**src/rtl/mem_arbiter.sv**
```systemverilog
// Single-port RAM arbiter shared by instruction fetch and load/store.
// Data has fixed priority; a starvation counter forces fetch through.
module mem_arbiter #(
  parameter int ADDR_W     = 32,
  parameter int DATA_W     = 32,
  parameter int STARVE_MAX = 4
) (
  input  logic              i_clk,
  input  logic              i_rst,
  input  logic              i_if_req,
  input  logic [ADDR_W-1:0] i_if_addr,
  output logic              o_if_gnt,
  output logic              o_if_rvalid,
  output logic [15:0]       o_if_rdata,
  input  logic [1:0]        i_d_action,
  input  logic [ADDR_W-1:0] i_d_addr,
  input  logic [DATA_W-1:0] i_d_wdata,
  output logic              o_d_gnt,
  output logic              o_d_rvalid,
  output logic [DATA_W-1:0] o_d_rdata,
  output logic              o_stall,
  output logic              o_mem_en,
  output logic              o_mem_we,
  output logic [ADDR_W-3:0] o_mem_addr,
  output logic [DATA_W-1:0] o_mem_wdata,
  input  logic [DATA_W-1:0] i_mem_rdata
);

  typedef enum logic [1:0] {
    RET_NONE = 2'd0,
    RET_IF   = 2'd1,
    RET_D    = 2'd2
  } ret_e;

  localparam logic [3:0] SMAX = 4'(STARVE_MAX);

  logic [3:0]        starve_q, starve_d;
  ret_e              ret_q, ret_d;
  logic              hsel_q, hsel_d;
  logic [15:0]       if_hold_q;
  logic [DATA_W-1:0] d_hold_q;

  logic d_rd, d_wr, d_pend, if_win, d_win;
  logic [15:0] if_half;

  logic unused_addr_bits;
  assign unused_addr_bits = ^{i_if_addr[0], i_d_addr[1:0]};

  assign d_rd   = (i_d_action == 2'b01);
  assign d_wr   = (i_d_action == 2'b10);
  assign d_pend = d_rd | d_wr;
  assign if_win = i_if_req & (~d_pend | (starve_q == SMAX));
  assign d_win  = d_pend & ~if_win;

  assign o_if_gnt    = if_win;
  assign o_d_gnt     = d_win;
  assign o_stall     = i_if_req & ~if_win;
  assign o_mem_en    = if_win | d_win;
  assign o_mem_we    = d_win & d_wr;
  assign o_mem_addr  = d_win ? i_d_addr[ADDR_W-1:2]
                             : i_if_addr[ADDR_W-1:2];
  assign o_mem_wdata = i_d_wdata;

  // Next-state: starvation count, return owner, halfword select.
  always_comb begin
    starve_d = starve_q;
    ret_d    = RET_NONE;
    hsel_d   = hsel_q;
    if (!i_if_req || if_win) begin
      starve_d = 4'd0;
    end else if (d_win && starve_q < SMAX) begin
      starve_d = starve_q + 4'd1;
    end
    if (if_win) begin
      ret_d  = RET_IF;
      hsel_d = i_if_addr[1];
    end else if (d_win && d_rd) begin
      ret_d = RET_D;
    end
  end

  // Route RAM read data to whichever requester owns the return.
  assign if_half     = hsel_q ? i_mem_rdata[31:16]
                              : i_mem_rdata[15:0];
  assign o_if_rvalid = (ret_q == RET_IF);
  assign o_d_rvalid  = (ret_q == RET_D);
  assign o_if_rdata  = o_if_rvalid ? if_half : if_hold_q;
  assign o_d_rdata   = o_d_rvalid ? i_mem_rdata : d_hold_q;

  // Arbiter state plus held copies of the last returned data.
  always_ff @(posedge i_clk or posedge i_rst) begin
    if (i_rst) begin
      starve_q  <= 4'd0;
      ret_q     <= RET_NONE;
      hsel_q    <= 1'b0;
      if_hold_q <= '0;
      d_hold_q  <= '0;
    end else begin
      starve_q <= starve_d;
      ret_q    <= ret_d;
      hsel_q   <= hsel_d;
      if (o_if_rvalid) if_hold_q <= if_half;
      if (o_d_rvalid)  d_hold_q  <= i_mem_rdata;
    end
  end

endmodule

```
**config.mk**
```make
export PLATFORM = ihp-sg13g2
export DESIGN_NAME = mem_arbiter
export DESIGN_NICKNAME = d
export VERILOG_FILES = /design/src/rtl/mem_arbiter.sv
export SDC_FILE = /design/constraint.sdc
export NUM_CORES = 1
export LEC_CHECK = 0
export BUFFER_PORTS_ARGS = -buffer_cell sg13g2_buf_2
export CORE_MARGIN = 18
export CORE_UTILIZATION = 45
export CTS_CLUSTER_DIAMETER = 200
export DETAILED_ROUTE_END_ITERATION = 10
export GPL_ROUTABILITY_DRIVEN = 1
export PLACE_DENSITY = 0.87
export SLEW_MARGIN = 10
export SYNTH_ARGS = -nofsm -noshare
export SYNTH_HDL_FRONTEND = slang
export SYNTH_SLANG_ARGS = --single-unit
```
**constraint.sdc**
```tcl
create_clock -name i_clk -period 1.9 [get_ports i_clk]
set_input_delay 0.19 -clock i_clk [delete_from_list [all_inputs] [get_ports i_clk]]
set_output_delay 0.19 -clock i_clk [all_outputs]
set_load 0.02 [all_outputs]
```
# [Yosys cells after proc, flatten, opt, wreduce, memory -nomap -nowiden]
# Index checks and enable logic that the tools add are counted.
[word_totals] reg_bits=55 output_inout_bits=117 wordCells=34
[op_classes] addsub=1 magnitude_cmp=1 n_eq_ne=5 n_mux=8 n_bitwise=9 n_reduce_logical=5
[ops] op="two-way mux 16 bit" n=2
[ops] op="two-way mux 32 bit" n=1
[ops] op="two-way mux 30 bit" n=1
[ops] op="two-way mux 4 bit" n=2
[ops] op="adder 4 x 1 -> 4 bit (second input constant)" n=1
[ops] op="bitwise AND 1 bit" n=4
[ops] op="== test 2 x 1 -> 1 bit (second input constant)" n=2
[ops] op="== test 2 bit (second input constant)" n=2
[ops] op="== test 4 x 3 -> 1 bit (second input constant)" n=1
[ops] op="< comparator 4 x 3 -> 1 bit (second input constant)" n=1
[ops] op="two-way mux 2 bit" n=2
[ops] op="OR 1 bit" n=3
[ops] op="logical AND 1 bit" n=2
[ops] op="inverter 1 bit" n=2
[ops] op="nonzero test 2 bit" n=1
[ops] op="zero test 1 bit" n=1
[ops] op="logical OR 1 bit" n=1

# [Depth between registers and ports, before layout]
# Gate-level depths: netlist (run 1).
[logic_depth] word_depth=10 mapped_depth=6

# [Least setup slack after synthesis (run 1)]
# No wires, ideal clock.
[synth_timing] kind="register -> output" from="reg starve_q[2]" to="out o_mem_addr[0]" arrival_time_ps=983 t_required_ps=1710 slack_ps=727 stages_incl_launch_ff=7 n_path_buf=2 path_cell_list="dfrbpq_1 -> inv_4 -> nor4_2 -> a21o_1 -> buf_8 -> buf_16 -> mux2_1"
[synth_via] elab_chain_len=6
[synth_lines] element="from (decl)" line_no="37" rtl="logic [3:0] starve_q, starve_d;"
[synth_lines] element="from (signal assigned)" line_no="99" rtl="starve_q <= starve_d;"
[synth_lines] element="== test 4 x 3 -> 1 bit" line_no="52" rtl="assign if_win = i_if_req & (~d_pend | (starve_q == SMAX));"
[synth_lines] element="OR 1 bit" line_no="52"
[synth_lines] element="bitwise AND 1 bit" line_no="52"
[synth_lines] element="inverter 1 bit" line_no="53" rtl="assign d_win = d_pend & ~if_win;"
[synth_lines] element="bitwise AND 1 bit" line_no="53"
[synth_lines] element="two-way mux 30 bit" line_no="60" rtl="assign o_mem_addr = d_win ? i_d_addr[ADDR_W-1:2]"
[synth_lines] element="to (decl)" line_no="24" rtl="output logic [ADDR_W-3:0] o_mem_addr,"
# No other way between the ends.

# [Worst setup path in the final report (run 1)]
[layout_timing] from="reg starve_q[2]" to="out o_mem_addr[20]"
# Same word-level chain as after synthesis.

==> out/metrics.yaml, run 1 <==
die:
  die_w_um: 143
  initial_core_util_pct: 45.6
  ioPinCount: 250
  die_y_um: 143
  taps: 0
  dieArea_mm2: 0.0204
  rows: 28
  core_area_mm2: 0.0113
run_status:
  status: "completed"
sta:
  min_period_ns: 1.76
  setup_viol: 0
  finalHoldViolations: 0
  rsz0062_at_grt: "false"
  tightest_slew_ns: 0.299
  finClkSkew_ns: 0.00373
  drv_fanout: 0
  tns_ns: 0
  drv_slew: 0
  fin_crit_sh_pct: 92.7
  slew_headroom_pct: 88.1
  max_freq_mhz: 568
yosys:
  seq_area_frac_synth_pct: 52.4
  synth_seq_cells: 55
  syn_avg_cell_area_um2: 19.8
  synth_fp_nets: 393
  syn-cell-area_mm2: 0.00514
  synth_cell_types: 19
  yosysWarningCount: 1
  syn-instance-count: 260
setup_path:
  slowest_stage: "a21o_1"
  crit_path_max_fanout: 7
  setup.worst_path.class: "register to primary output"
  cp-start-kind: "register"
  startpoint: "starve_q[2]"
  reg2reg_to: "d_hold_q[27]"
  slowest_delay_ns: 0.27
  cp-endpoint: "o_mem_addr[20]"
  critPathArrivalTime_ns: 1.57
  rr_worst_depth: 4
  crit_path_end_kind: "primary output"
  cp.required_ns: 1.71
  worstReg2RegStart: "ret_q[0]"
  crit_chain: "inv_4 > nor4_2 > a21o_1 > buf_1 > mux2_1 > buf_2"
  rrSetupSlack_ns: 0.83
clocking:
  cts_buffer_depth: 2
  path_clk_slew_ns: 0.05
  cts.repair.resized: 0
  cts_sinks: 55
  ctsHoldBuffers: 0
  cts_tree: "done"
  cts_buffers: 9
  root_buffer: "buf_4"
  htreeDepth: 3
  cts_setup_buffers: 0
  clk_latency_ns: 0.23
drt:
  drc: 0
  firstDrtPassIters: 4
  wl_metal3_um: 5880
  drtIter0Drc: 95
  ant_nets: 0
  wl_per_cell_um: 29.7
  via_count: 2346
  wl_metal4_um: 198
  routed_wl_um: 12800
  routed_via_density: 5.43
  drt-metal2-wl_um: 6760
finish:
  nets: 566
  stdcell_area_mm2: 0.00666
  syn_to_final_growth_pct: 29.5
  multi_input_area_mm2: 0.00193
  seqCellArea_mm2: 0.00269
  nFillCells: 589
  final_core_util_pct: 59.1
  num_antenna_cells: 0
  drive_above_1_share_pct: 45.8
grt:
  grt_pass1_wl_um: 18700
  grt_pass1_vias: 2578
  grt_max_degree: 9
  grt.overflow.total: 0
  grt_antenna_before_repair: 0
  grt_use_total_pct: 8.49
placed_design:
  placed_area_mm2: 0.00652
  gp_congestion: 0.625
  dp_hpwl_um: 11000
  port_buffers: 182
pwr:
  cellPowerDensity_mw_per_mm2: 452
  p_leak_uw: 0.335
  ir_drop_uv: 3850
flow_run:
  drv_cap: 0
worst_hold_path:
  hp-class: "primary input to register"
routing by layer:
layer	vias to the layer above	GRT usage, %	share of wire [%]
Metal5	-	0	0
Metal2	1069	21.1	53
Metal4	0	0.184	1.5
Metal3	44	13.5	46
Metal1	1233	-	-
sequential cells by signal (all words and copies together) (netlist names):
| register | count |
|---|---|
| ret_q | 2 |
| d_hold_q | 32 |
| starve_q | 4 |
| hsel_q | 1 |
| if_hold_q | 16 |
worst max-delay path: cells and delay by family (launching register included):
| kind | cells | cell delay (ns) |
|---|---|---|
| AND/OR/NAND/NOR | 1 | 0.23 |
| multiplexers | 1 | 0.21 |
| buffers and inverters | 3 | 0.37 |
| flip-flops | 1 | 0.25 |
| AO/OA/AOI/OAI | 1 | 0.27 |
placed cells by master (no fill, tap or decap):
master      n
a21o_1      1
a21oi_1    35
and2_1      1
buf_1      24
buf_2     186
buf_4       9
dfrbpq_1   55
inv_1       6
inv_4       1
mux2_1     62
mux2_2      1
nand2_1     1
nand2b_1    5
nor2_1     21
nor2b_1    18
nor4_2      1
o21ai_1     3
xnor2_1     1
xor2_1      1
layout make-up:
cell class              count  area share, %
inverters                   6          0.572
multi-input cells         151           29.0
clock buffers               9           1.96
repair buffers            210           27.9
flip-flops and latches     55           40.5
clock inverters             1         0.0817
logic make-up after synthesis:
logic type,count (synthesis),share of synthesized area [%]
mux,63,22.3
compound gates,39,6.95
simple gates,47,7.76
xor+xnor,2,0.565
flops,55,52.4
buf+inv,54,10.1
power by group:
| part | total (µW) | switching [µW] | internal (µW) |
|---|---|---|---|
| clock network | 406 | 230 | 176 |
| logic | 769 | 422 | 347 |
| registers | 1840 | 38.8 | 1800 |
cells in the mapped netlist, drive strengths merged:
library cell / number / area share [%]
buf: 48 / 9.3
inv: 6 / 0.74
nor2b: 18 / 3.2
nand2: 1 / 0.14
xor2: 1 / 0.28
xnor2: 1 / 0.28
nor2: 21 / 3.0
o21ai: 3 / 0.53
nand2b: 5 / 0.88
a21oi: 35 / 6.2
and2: 1 / 0.18
a21o: 1 / 0.25
mux2: 63 / 22
nor4: 1 / 0.42
dfrbpq: 55 / 52
how the worst min path moves through the flow:
stage                                to  cells past startpoint  slack, ns           from
after CTS                      ret_q[1]                      2       0.12       i_if_req
after floorplan                ret_q[1]                      1       0.26       i_if_req
after detailed placement   if_hold_q[7]                      2       0.30   if_hold_q[7]
after global routing           ret_q[1]                      2       0.11       i_if_req
after global placement    if_hold_q[14]                      2       0.29  if_hold_q[14]
final                          ret_q[1]                      2       0.13       i_if_req
through the flow:
stage / worst slack (ns) / power (µW) / std cells / hold WS (ns)
final: 0.138 / 3010 / 432 / 0.129
after global routing: 0.0169 / 3140 / 432 / 0.115
after floorplan: 0.539 / 2330 / 260 / 0.261
after global placement: 0.420 / 2610 / 422 / 0.291
after CTS: 0.103 / 3040 / 432 / 0.116
after detailed placement: 0.370 / 2630 / 422 / 0.296
Power figures use the tool's default switching activity.
==> run 2: changes to the inputs <==
--- a/config.mk
+++ b/config.mk
@@ -11,6 +11,7 @@
 export CTS_CLUSTER_DIAMETER = 200
 export DETAILED_ROUTE_END_ITERATION = 10
 export GPL_ROUTABILITY_DRIVEN = 1
+export GPL_TIMING_DRIVEN = 0
 export PLACE_DENSITY = 0.87
 export SLEW_MARGIN = 10
 export SYNTH_ARGS = -nofsm -noshare
==> out/metrics.yaml, run 2 (same netlist as run 1, synthesis figures left out) <==
run_status:
  status: "completed"  # unchanged
clocking:
  cts_sinks: 55  # unchanged
  cts_setup_buffers: 0  # unchanged
  cts_buffer_depth: 2  # unchanged
  cts_buffers: 9  # unchanged
  root_buffer: "buf_4"  # unchanged
  ctsHoldBuffers: 0  # unchanged
  clk_latency_ns: 0.23  # about the same
  cts_tree: "done"  # unchanged
  cts.repair.resized: 0  # unchanged
  path_clk_slew_ns: 0.05  # about the same
  htreeDepth: 3  # unchanged
sta:
  tightest_slew_ns: 0.252  # was 0.299 ns
  max_freq_mhz: 575  # was 568 MHz
  drv_fanout: 0  # unchanged
  setup_slack_ns: 0.161  # was 0.138 ns
  slew_headroom_pct: 89.9  # was 88.1%
  fin_crit_sh_pct: 91.5  # was 92.7%
  rsz0062_at_grt: "false"  # unchanged
  fin_hold_ws_ns: 0.126  # was 0.129 ns
  tns_ns: 0  # unchanged
  drv_slew: 0  # unchanged
  min_period_ns: 1.74  # was 1.76 ns
  finalHoldViolations: 0  # unchanged
  finClkSkew_ns: 0.00380  # was 0.00373 ns
  setup_viol: 0  # unchanged
drt:
  wl_per_cell_um: 31.3  # was 29.7 µm
  wl_metal3_um: 7510  # was 5880 µm
  ant_nets: 0  # unchanged
  routed_wl_um: 15800  # was 12,800 µm
  drc: 0  # unchanged
  firstDrtPassIters: 4  # unchanged
  via_count: 2715  # was 2,346
  wl_metal4_um: 285  # was 198 µm
  drt-metal2-wl_um: 7990  # was 6760 µm
  drtIter0Drc: 143  # was 95
  routed_via_density: 5.38  # was 5.43
grt:
  grt.overflow.total: 0  # unchanged
  grt_antenna_before_repair: 0  # unchanged
  grt_pass1_wl_um: 22700  # was 18,700 µm
  grt_pass1_vias: 2929  # was 2,578
  grt_max_degree: 9  # unchanged
  grt_use_total_pct: 10.5  # was 8.49%
die:
  dieArea_mm2: 0.0204  # unchanged
  die_w_um: 143  # unchanged
  ioPinCount: 250  # unchanged
  taps: 0  # unchanged
  rows: 28  # unchanged
  core_area_mm2: 0.0113  # unchanged
  die_y_um: 143  # unchanged
  initial_core_util_pct: 45.6  # unchanged
finish:
  nFillCells: 578  # was 589
  num_antenna_cells: 0  # unchanged
  top_regs: "d_hold_q: 32 flops, if_hold_q: 16 flops, starve_q: 4 flops"  # unchanged
  drive_above_1_share_pct: 46.1  # was 45.8%
  layout_commonest_cell: "buf_2"  # unchanged
  nets: 639  # was 566
  final_cell_mix: "217 x buf_2, 62 x buf_1, 62 x mux2_1"  # was 186 x buf_2, 62 x mux2_1, 55 x dfrbpq_1
  final_core_util_pct: 65.4  # was 59.1%
  syn_to_final_growth_pct: 43.5  # was 29.5%
  multi_input_area_mm2: 0.00193  # unchanged
  largest_reg_flops: 32  # unchanged
  instances_no_fill: 505  # was 432
  seqCellArea_mm2: 0.00269  # unchanged
  regMostFlops: "d_hold_q"  # unchanged
setup_path:
  setup.worst_path.class: "register to primary output"  # unchanged
  crit_path_end_kind: "primary output"  # unchanged
  crit_path_max_fanout: 8  # was 7
  critPathArrivalTime_ns: 1.55  # was 1.57 ns
  rrSetupSlack_ns: 0.74  # was 0.83 ns
  cp.required_ns: 1.71  # about the same
  cp-start-kind: "register"  # unchanged
pwr:
  ir_drop_uv: 4590  # was 3850 µV
  power.internal_uw: 2370  # was 2320 µW
  switching_share_pct: 24.1  # was 22.9%
  p_sw_uw: 752  # was 690 µW
  clkPwrFrac_pct: 13.2  # was 13.5%
  combPwrFrac_pct: 28.0  # was 25.5%
  p_leak_uw: 0.298  # was 0.335 µW
  cellPowerDensity_mw_per_mm2: 423  # was 452 mW/mm²
  power.share.sequential_pct: 58.8  # was 61.0%
placed_design:
  gp_congestion: 0.660  # was 0.625
  pre_cts_slack_ns: 0.342  # was 0.370 ns
  port_buffers: 214  # was 182
  dp.cells: 495  # was 422
  dp_hpwl_um: 13800  # was 11,000 µm
flow_run:
  drv_cap: 0  # unchanged
worst_hold_path:
  hp-class: "primary input to register"  # unchanged
-- run 2: cell count changes in the layout (fill, tap and decap cells not counted), sizes merged --
cell,delta
buf,+73
-- run 2: layout make-up --
type                       instances  area share [%]
clock inverter                     1          0.0738
inverter                           6           0.516
timing repair buffer             235            28.5
clock buffer                       9            1.77
sequential                        55            36.5
buffer                            48            6.49
multi-input combinational        151            26.2
-- run 2: per-layer routing --
layer	share of wire (%)	vias up	global-route usage, %
Metal1	-	1378	-
Metal2	51	1287	25.8
Metal3	48	50	16.9
Metal4	1.8	0	0.207
Metal5	0	-	0
-- run 2: power by group through the flow --
stage | Combinational [µW] | Clock (µW) | Sequential [µW]
2_1_floorplan | 490 | 0 | 1840
3_3_place_gp | 839 | 0 | 1850
3_5_place_dp | 874 | 0 | 1860
4_1_cts | 880 | 422 | 1840
5_1_grt | 942 | 469 | 1850
6_report | 875 | 411 | 1840
-- run 2: per-stage QoR --
step	area (µm²)	power [µW]
after detailed placement	7240	2730
final	7380	3120
after floorplan	5140	2330
after global routing	7380	3260
after global placement	7080	2690
after CTS	7370	3140
-- run 2: worst paths after layout --
check	start	endpoint	depth (start not counted)
min in group asynchronous	i_rst	if_hold_q[7]	4
hold reg to reg	if_hold_q[12]	if_hold_q[12]	2
setup reg to reg	ret_q[0]	d_hold_q[12]	5
setup / recovery	starve_q[2]	o_mem_addr[1]	8
hold / removal	i_d_action[0]	ret_q[1]	3
max in group asynchronous	i_rst	d_hold_q[5]	5
-- run 2: critical path, stage by stage (launching register included) --
cell and delay (ns):
dfrbpq_1 0.24, inv_4 0.04, nor4_2 0.23, a21o_1 0.18, buf_8 0.10, buf_16 0.07
buf_2 0.14, mux2_1 0.20, buf_2 0.11
==> run 3: changes to the inputs <==
--- a/config.mk
+++ b/config.mk
@@ -12,7 +12,7 @@
 export DETAILED_ROUTE_END_ITERATION = 10
 export GPL_ROUTABILITY_DRIVEN = 1
 export GPL_TIMING_DRIVEN = 0
-export PLACE_DENSITY = 0.87
+export PLACE_DENSITY_LB_ADDON = 0.2
 export SLEW_MARGIN = 10
 export SYNTH_ARGS = -nofsm -noshare
 export SYNTH_HDL_FRONTEND = slang
==> constraint.sdc (replaced) <==
create_clock -name i_clk -period 1.9 [get_ports i_clk]
set_input_delay 0.285 -clock i_clk [delete_from_list [all_inputs] [get_ports i_clk]]
set_output_delay 0.285 -clock i_clk [all_outputs]
set_load 0.02 [all_outputs]
==> out/metrics.yaml, run 3 (same netlist as run 1, synthesis figures left out) <==
run_status:
  status: "completed"  # unchanged
sta:
  fin_crit_sh_pct: 93.7  # was 91.5%
  max_freq_mhz: 562  # was 575 MHz
  setup_slack_ns: 0.120  # was 0.161 ns
  setup_viol: 0  # unchanged
  tns_ns: 0  # unchanged
  min_period_ns: 1.78  # was 1.74 ns
  rsz0062_at_grt: "false"  # unchanged
  finClkSkew_ns: 0.00405  # was 0.00380 ns
  tightest_slew_ns: 0.286  # was 0.252 ns
  finalHoldViolations: 0  # unchanged
  drv_fanout: 0  # unchanged
  drv_slew: 0  # unchanged
  slew_headroom_pct: 88.6  # was 89.9%
setup_path:
  rrSetupSlack_ns: 0.68  # was 0.74 ns
  cp-start-kind: "register"  # unchanged
  crit_path_max_fanout: 8  # unchanged
  critPathArrivalTime_ns: 1.49  # was 1.55 ns
  setup.worst_path.class: "register to primary output"  # unchanged
  cp.required_ns: 1.62  # was 1.71 ns
  crit_path_end_kind: "primary output"  # unchanged
placed_design:
  pre_cts_slack_ns: 0.236  # was 0.342 ns
  dp_hpwl_um: 13900  # was 13,800 µm
  port_buffers: 214  # unchanged
  gp_congestion: 0.691  # was 0.660
finish:
  num_antenna_cells: 0  # unchanged
  seqCellArea_mm2: 0.00269  # unchanged
  top_regs: "d_hold_q: 32 flops, if_hold_q: 16 flops, starve_q: 4 flops"  # unchanged
  multi_input_area_mm2: 0.00193  # unchanged
  drive_above_1_share_pct: 46.0  # was 46.1%
  regMostFlops: "d_hold_q"  # unchanged
  largest_reg_flops: 32  # unchanged
  syn_to_final_growth_pct: 43.8  # was 43.5%
  final_core_util_pct: 65.5  # was 65.4%
  nets: 641  # was 639
  layout_commonest_cell: "buf_2"  # unchanged
  final_cell_mix: "217 x buf_2, 64 x buf_1, 62 x mux2_1"  # was 217 x buf_2, 62 x buf_1, 62 x mux2_1
  nFillCells: 553  # was 578
drt:
  drtIter0Drc: 94  # was 143
  wl_per_cell_um: 31.4  # was 31.3 µm
  drc: 0  # unchanged
  routed_wl_um: 15900  # was 15,800 µm
  ant_nets: 0  # unchanged
  via_count: 2588  # was 2,715
  firstDrtPassIters: 4  # unchanged
  routed_via_density: 5.10  # was 5.38
die:
  die_y_um: 143  # unchanged
  taps: 0  # unchanged
  initial_core_util_pct: 45.6  # unchanged
  ioPinCount: 250  # unchanged
  die_w_um: 143  # unchanged
  rows: 28  # unchanged
  core_area_mm2: 0.0113  # unchanged
  dieArea_mm2: 0.0204  # unchanged
clocking:
  clk_latency_ns: 0.23  # about the same
  cts_buffer_depth: 2  # unchanged
  path_clk_slew_ns: 0.05  # about the same
  htreeDepth: 3  # unchanged
  cts_sinks: 55  # unchanged
  cts_tree: "done"  # unchanged
  root_buffer: "buf_4"  # unchanged
  cts_buffers: 9  # unchanged
worst_hold_path:
  hp-class: "primary input to register"  # unchanged
pwr:
  cellPowerDensity_mw_per_mm2: 421  # was 423 mW/mm²
  ir_drop_uv: 4020  # was 4590 µV
  power.total_uw: 3110  # was 3120 µW
  p_leak_uw: 0.302  # was 0.298 µW
grt:
  grt_max_degree: 9  # unchanged
  grt_use_total_pct: 10.7  # was 10.5%
  grt_antenna_before_repair: 0  # unchanged
  grt.overflow.total: 0  # unchanged
  grt_pass1_wl_um: 22900  # was 22,700 µm
  grt_pass1_vias: 2964  # was 2,929
flow_run:
  drv_cap: 0  # unchanged
## run 3: cell types whose count changed in the layout (fill, tap and decap cells not counted), sizes merged
cell and change:
buf +2
## run 3: final timing paths
path	start	depth (start not counted)	to
min	i_d_action[0]	3	ret_q[1]
max reg2reg	ret_q[0]	5	d_hold_q[14]
max in group asynchronous	i_rst	5	if_hold_q[9]
max	starve_q[2]	8	o_mem_addr[4]
min in group asynchronous	i_rst	3	if_hold_q[5]
min reg2reg	if_hold_q[15]	2	if_hold_q[15]
## run 3: timing repair
item	in CTS	in global routing
gates resized for setup	3	0
gates cloned	0	0
setup endpoints to repair	23	23
hold buffers	0	0
hold endpoints to repair	0	0
pin swaps	0	1
setup buffers	0	2
## run 3: area by class of cell
| class | instances | share of cell area (%) |
|---|---|---|
| clock buffer | 9 | 1.77 |
| clock inverter | 1 | 0.0736 |
| inverter | 6 | 0.515 |
| buffer | 48 | 6.48 |
| timing repair buffer | 237 | 28.6 |
| sequential | 55 | 36.5 |
| multi-input combinational | 151 | 26.1 |
## run 3: power by group
part           total (µW)  switching (µW)  internal (µW)
Sequential           1830            34.8           1800
Clock                 416             239            176
Combinational         865             467            398
Total                3110             741           2370
## run 3: worst max-delay path, stage by stage (launching register included)
cell and delay [ns]:
dfrbpq_1 0.25, inv_4 0.04, nor4_2 0.18, a21o_1 0.18
buf_8 0.10, buf_16 0.07, buf_2 0.14, mux2_1 0.20
buf_2 0.11
## run 3: stage by stage
stage	instance area [µm²]	instances	hold slack [ns]
floorplan	5140	260	0.290
global placement	7080	474	0.291
detailed placement	7240	495	0.294
CTS	7380	505	0.217
global route	7390	507	0.216
finish	7390	507	0.224
## run 3: metal layers
| layer | global-route usage, % | share of wire (%) | routed length, µm | vias to the layer above |
|---|---|---|---|---|
| Metal1 | - | - | - | 1386 |
| Metal2 | 24.6 | 48 | 7640 | 1174 |
| Metal3 | 18.7 | 51 | 8130 | 28 |
| Metal4 | 0 | 0.89 | 141 | 0 |
| Metal5 | 0 | 0 | 0 | - |
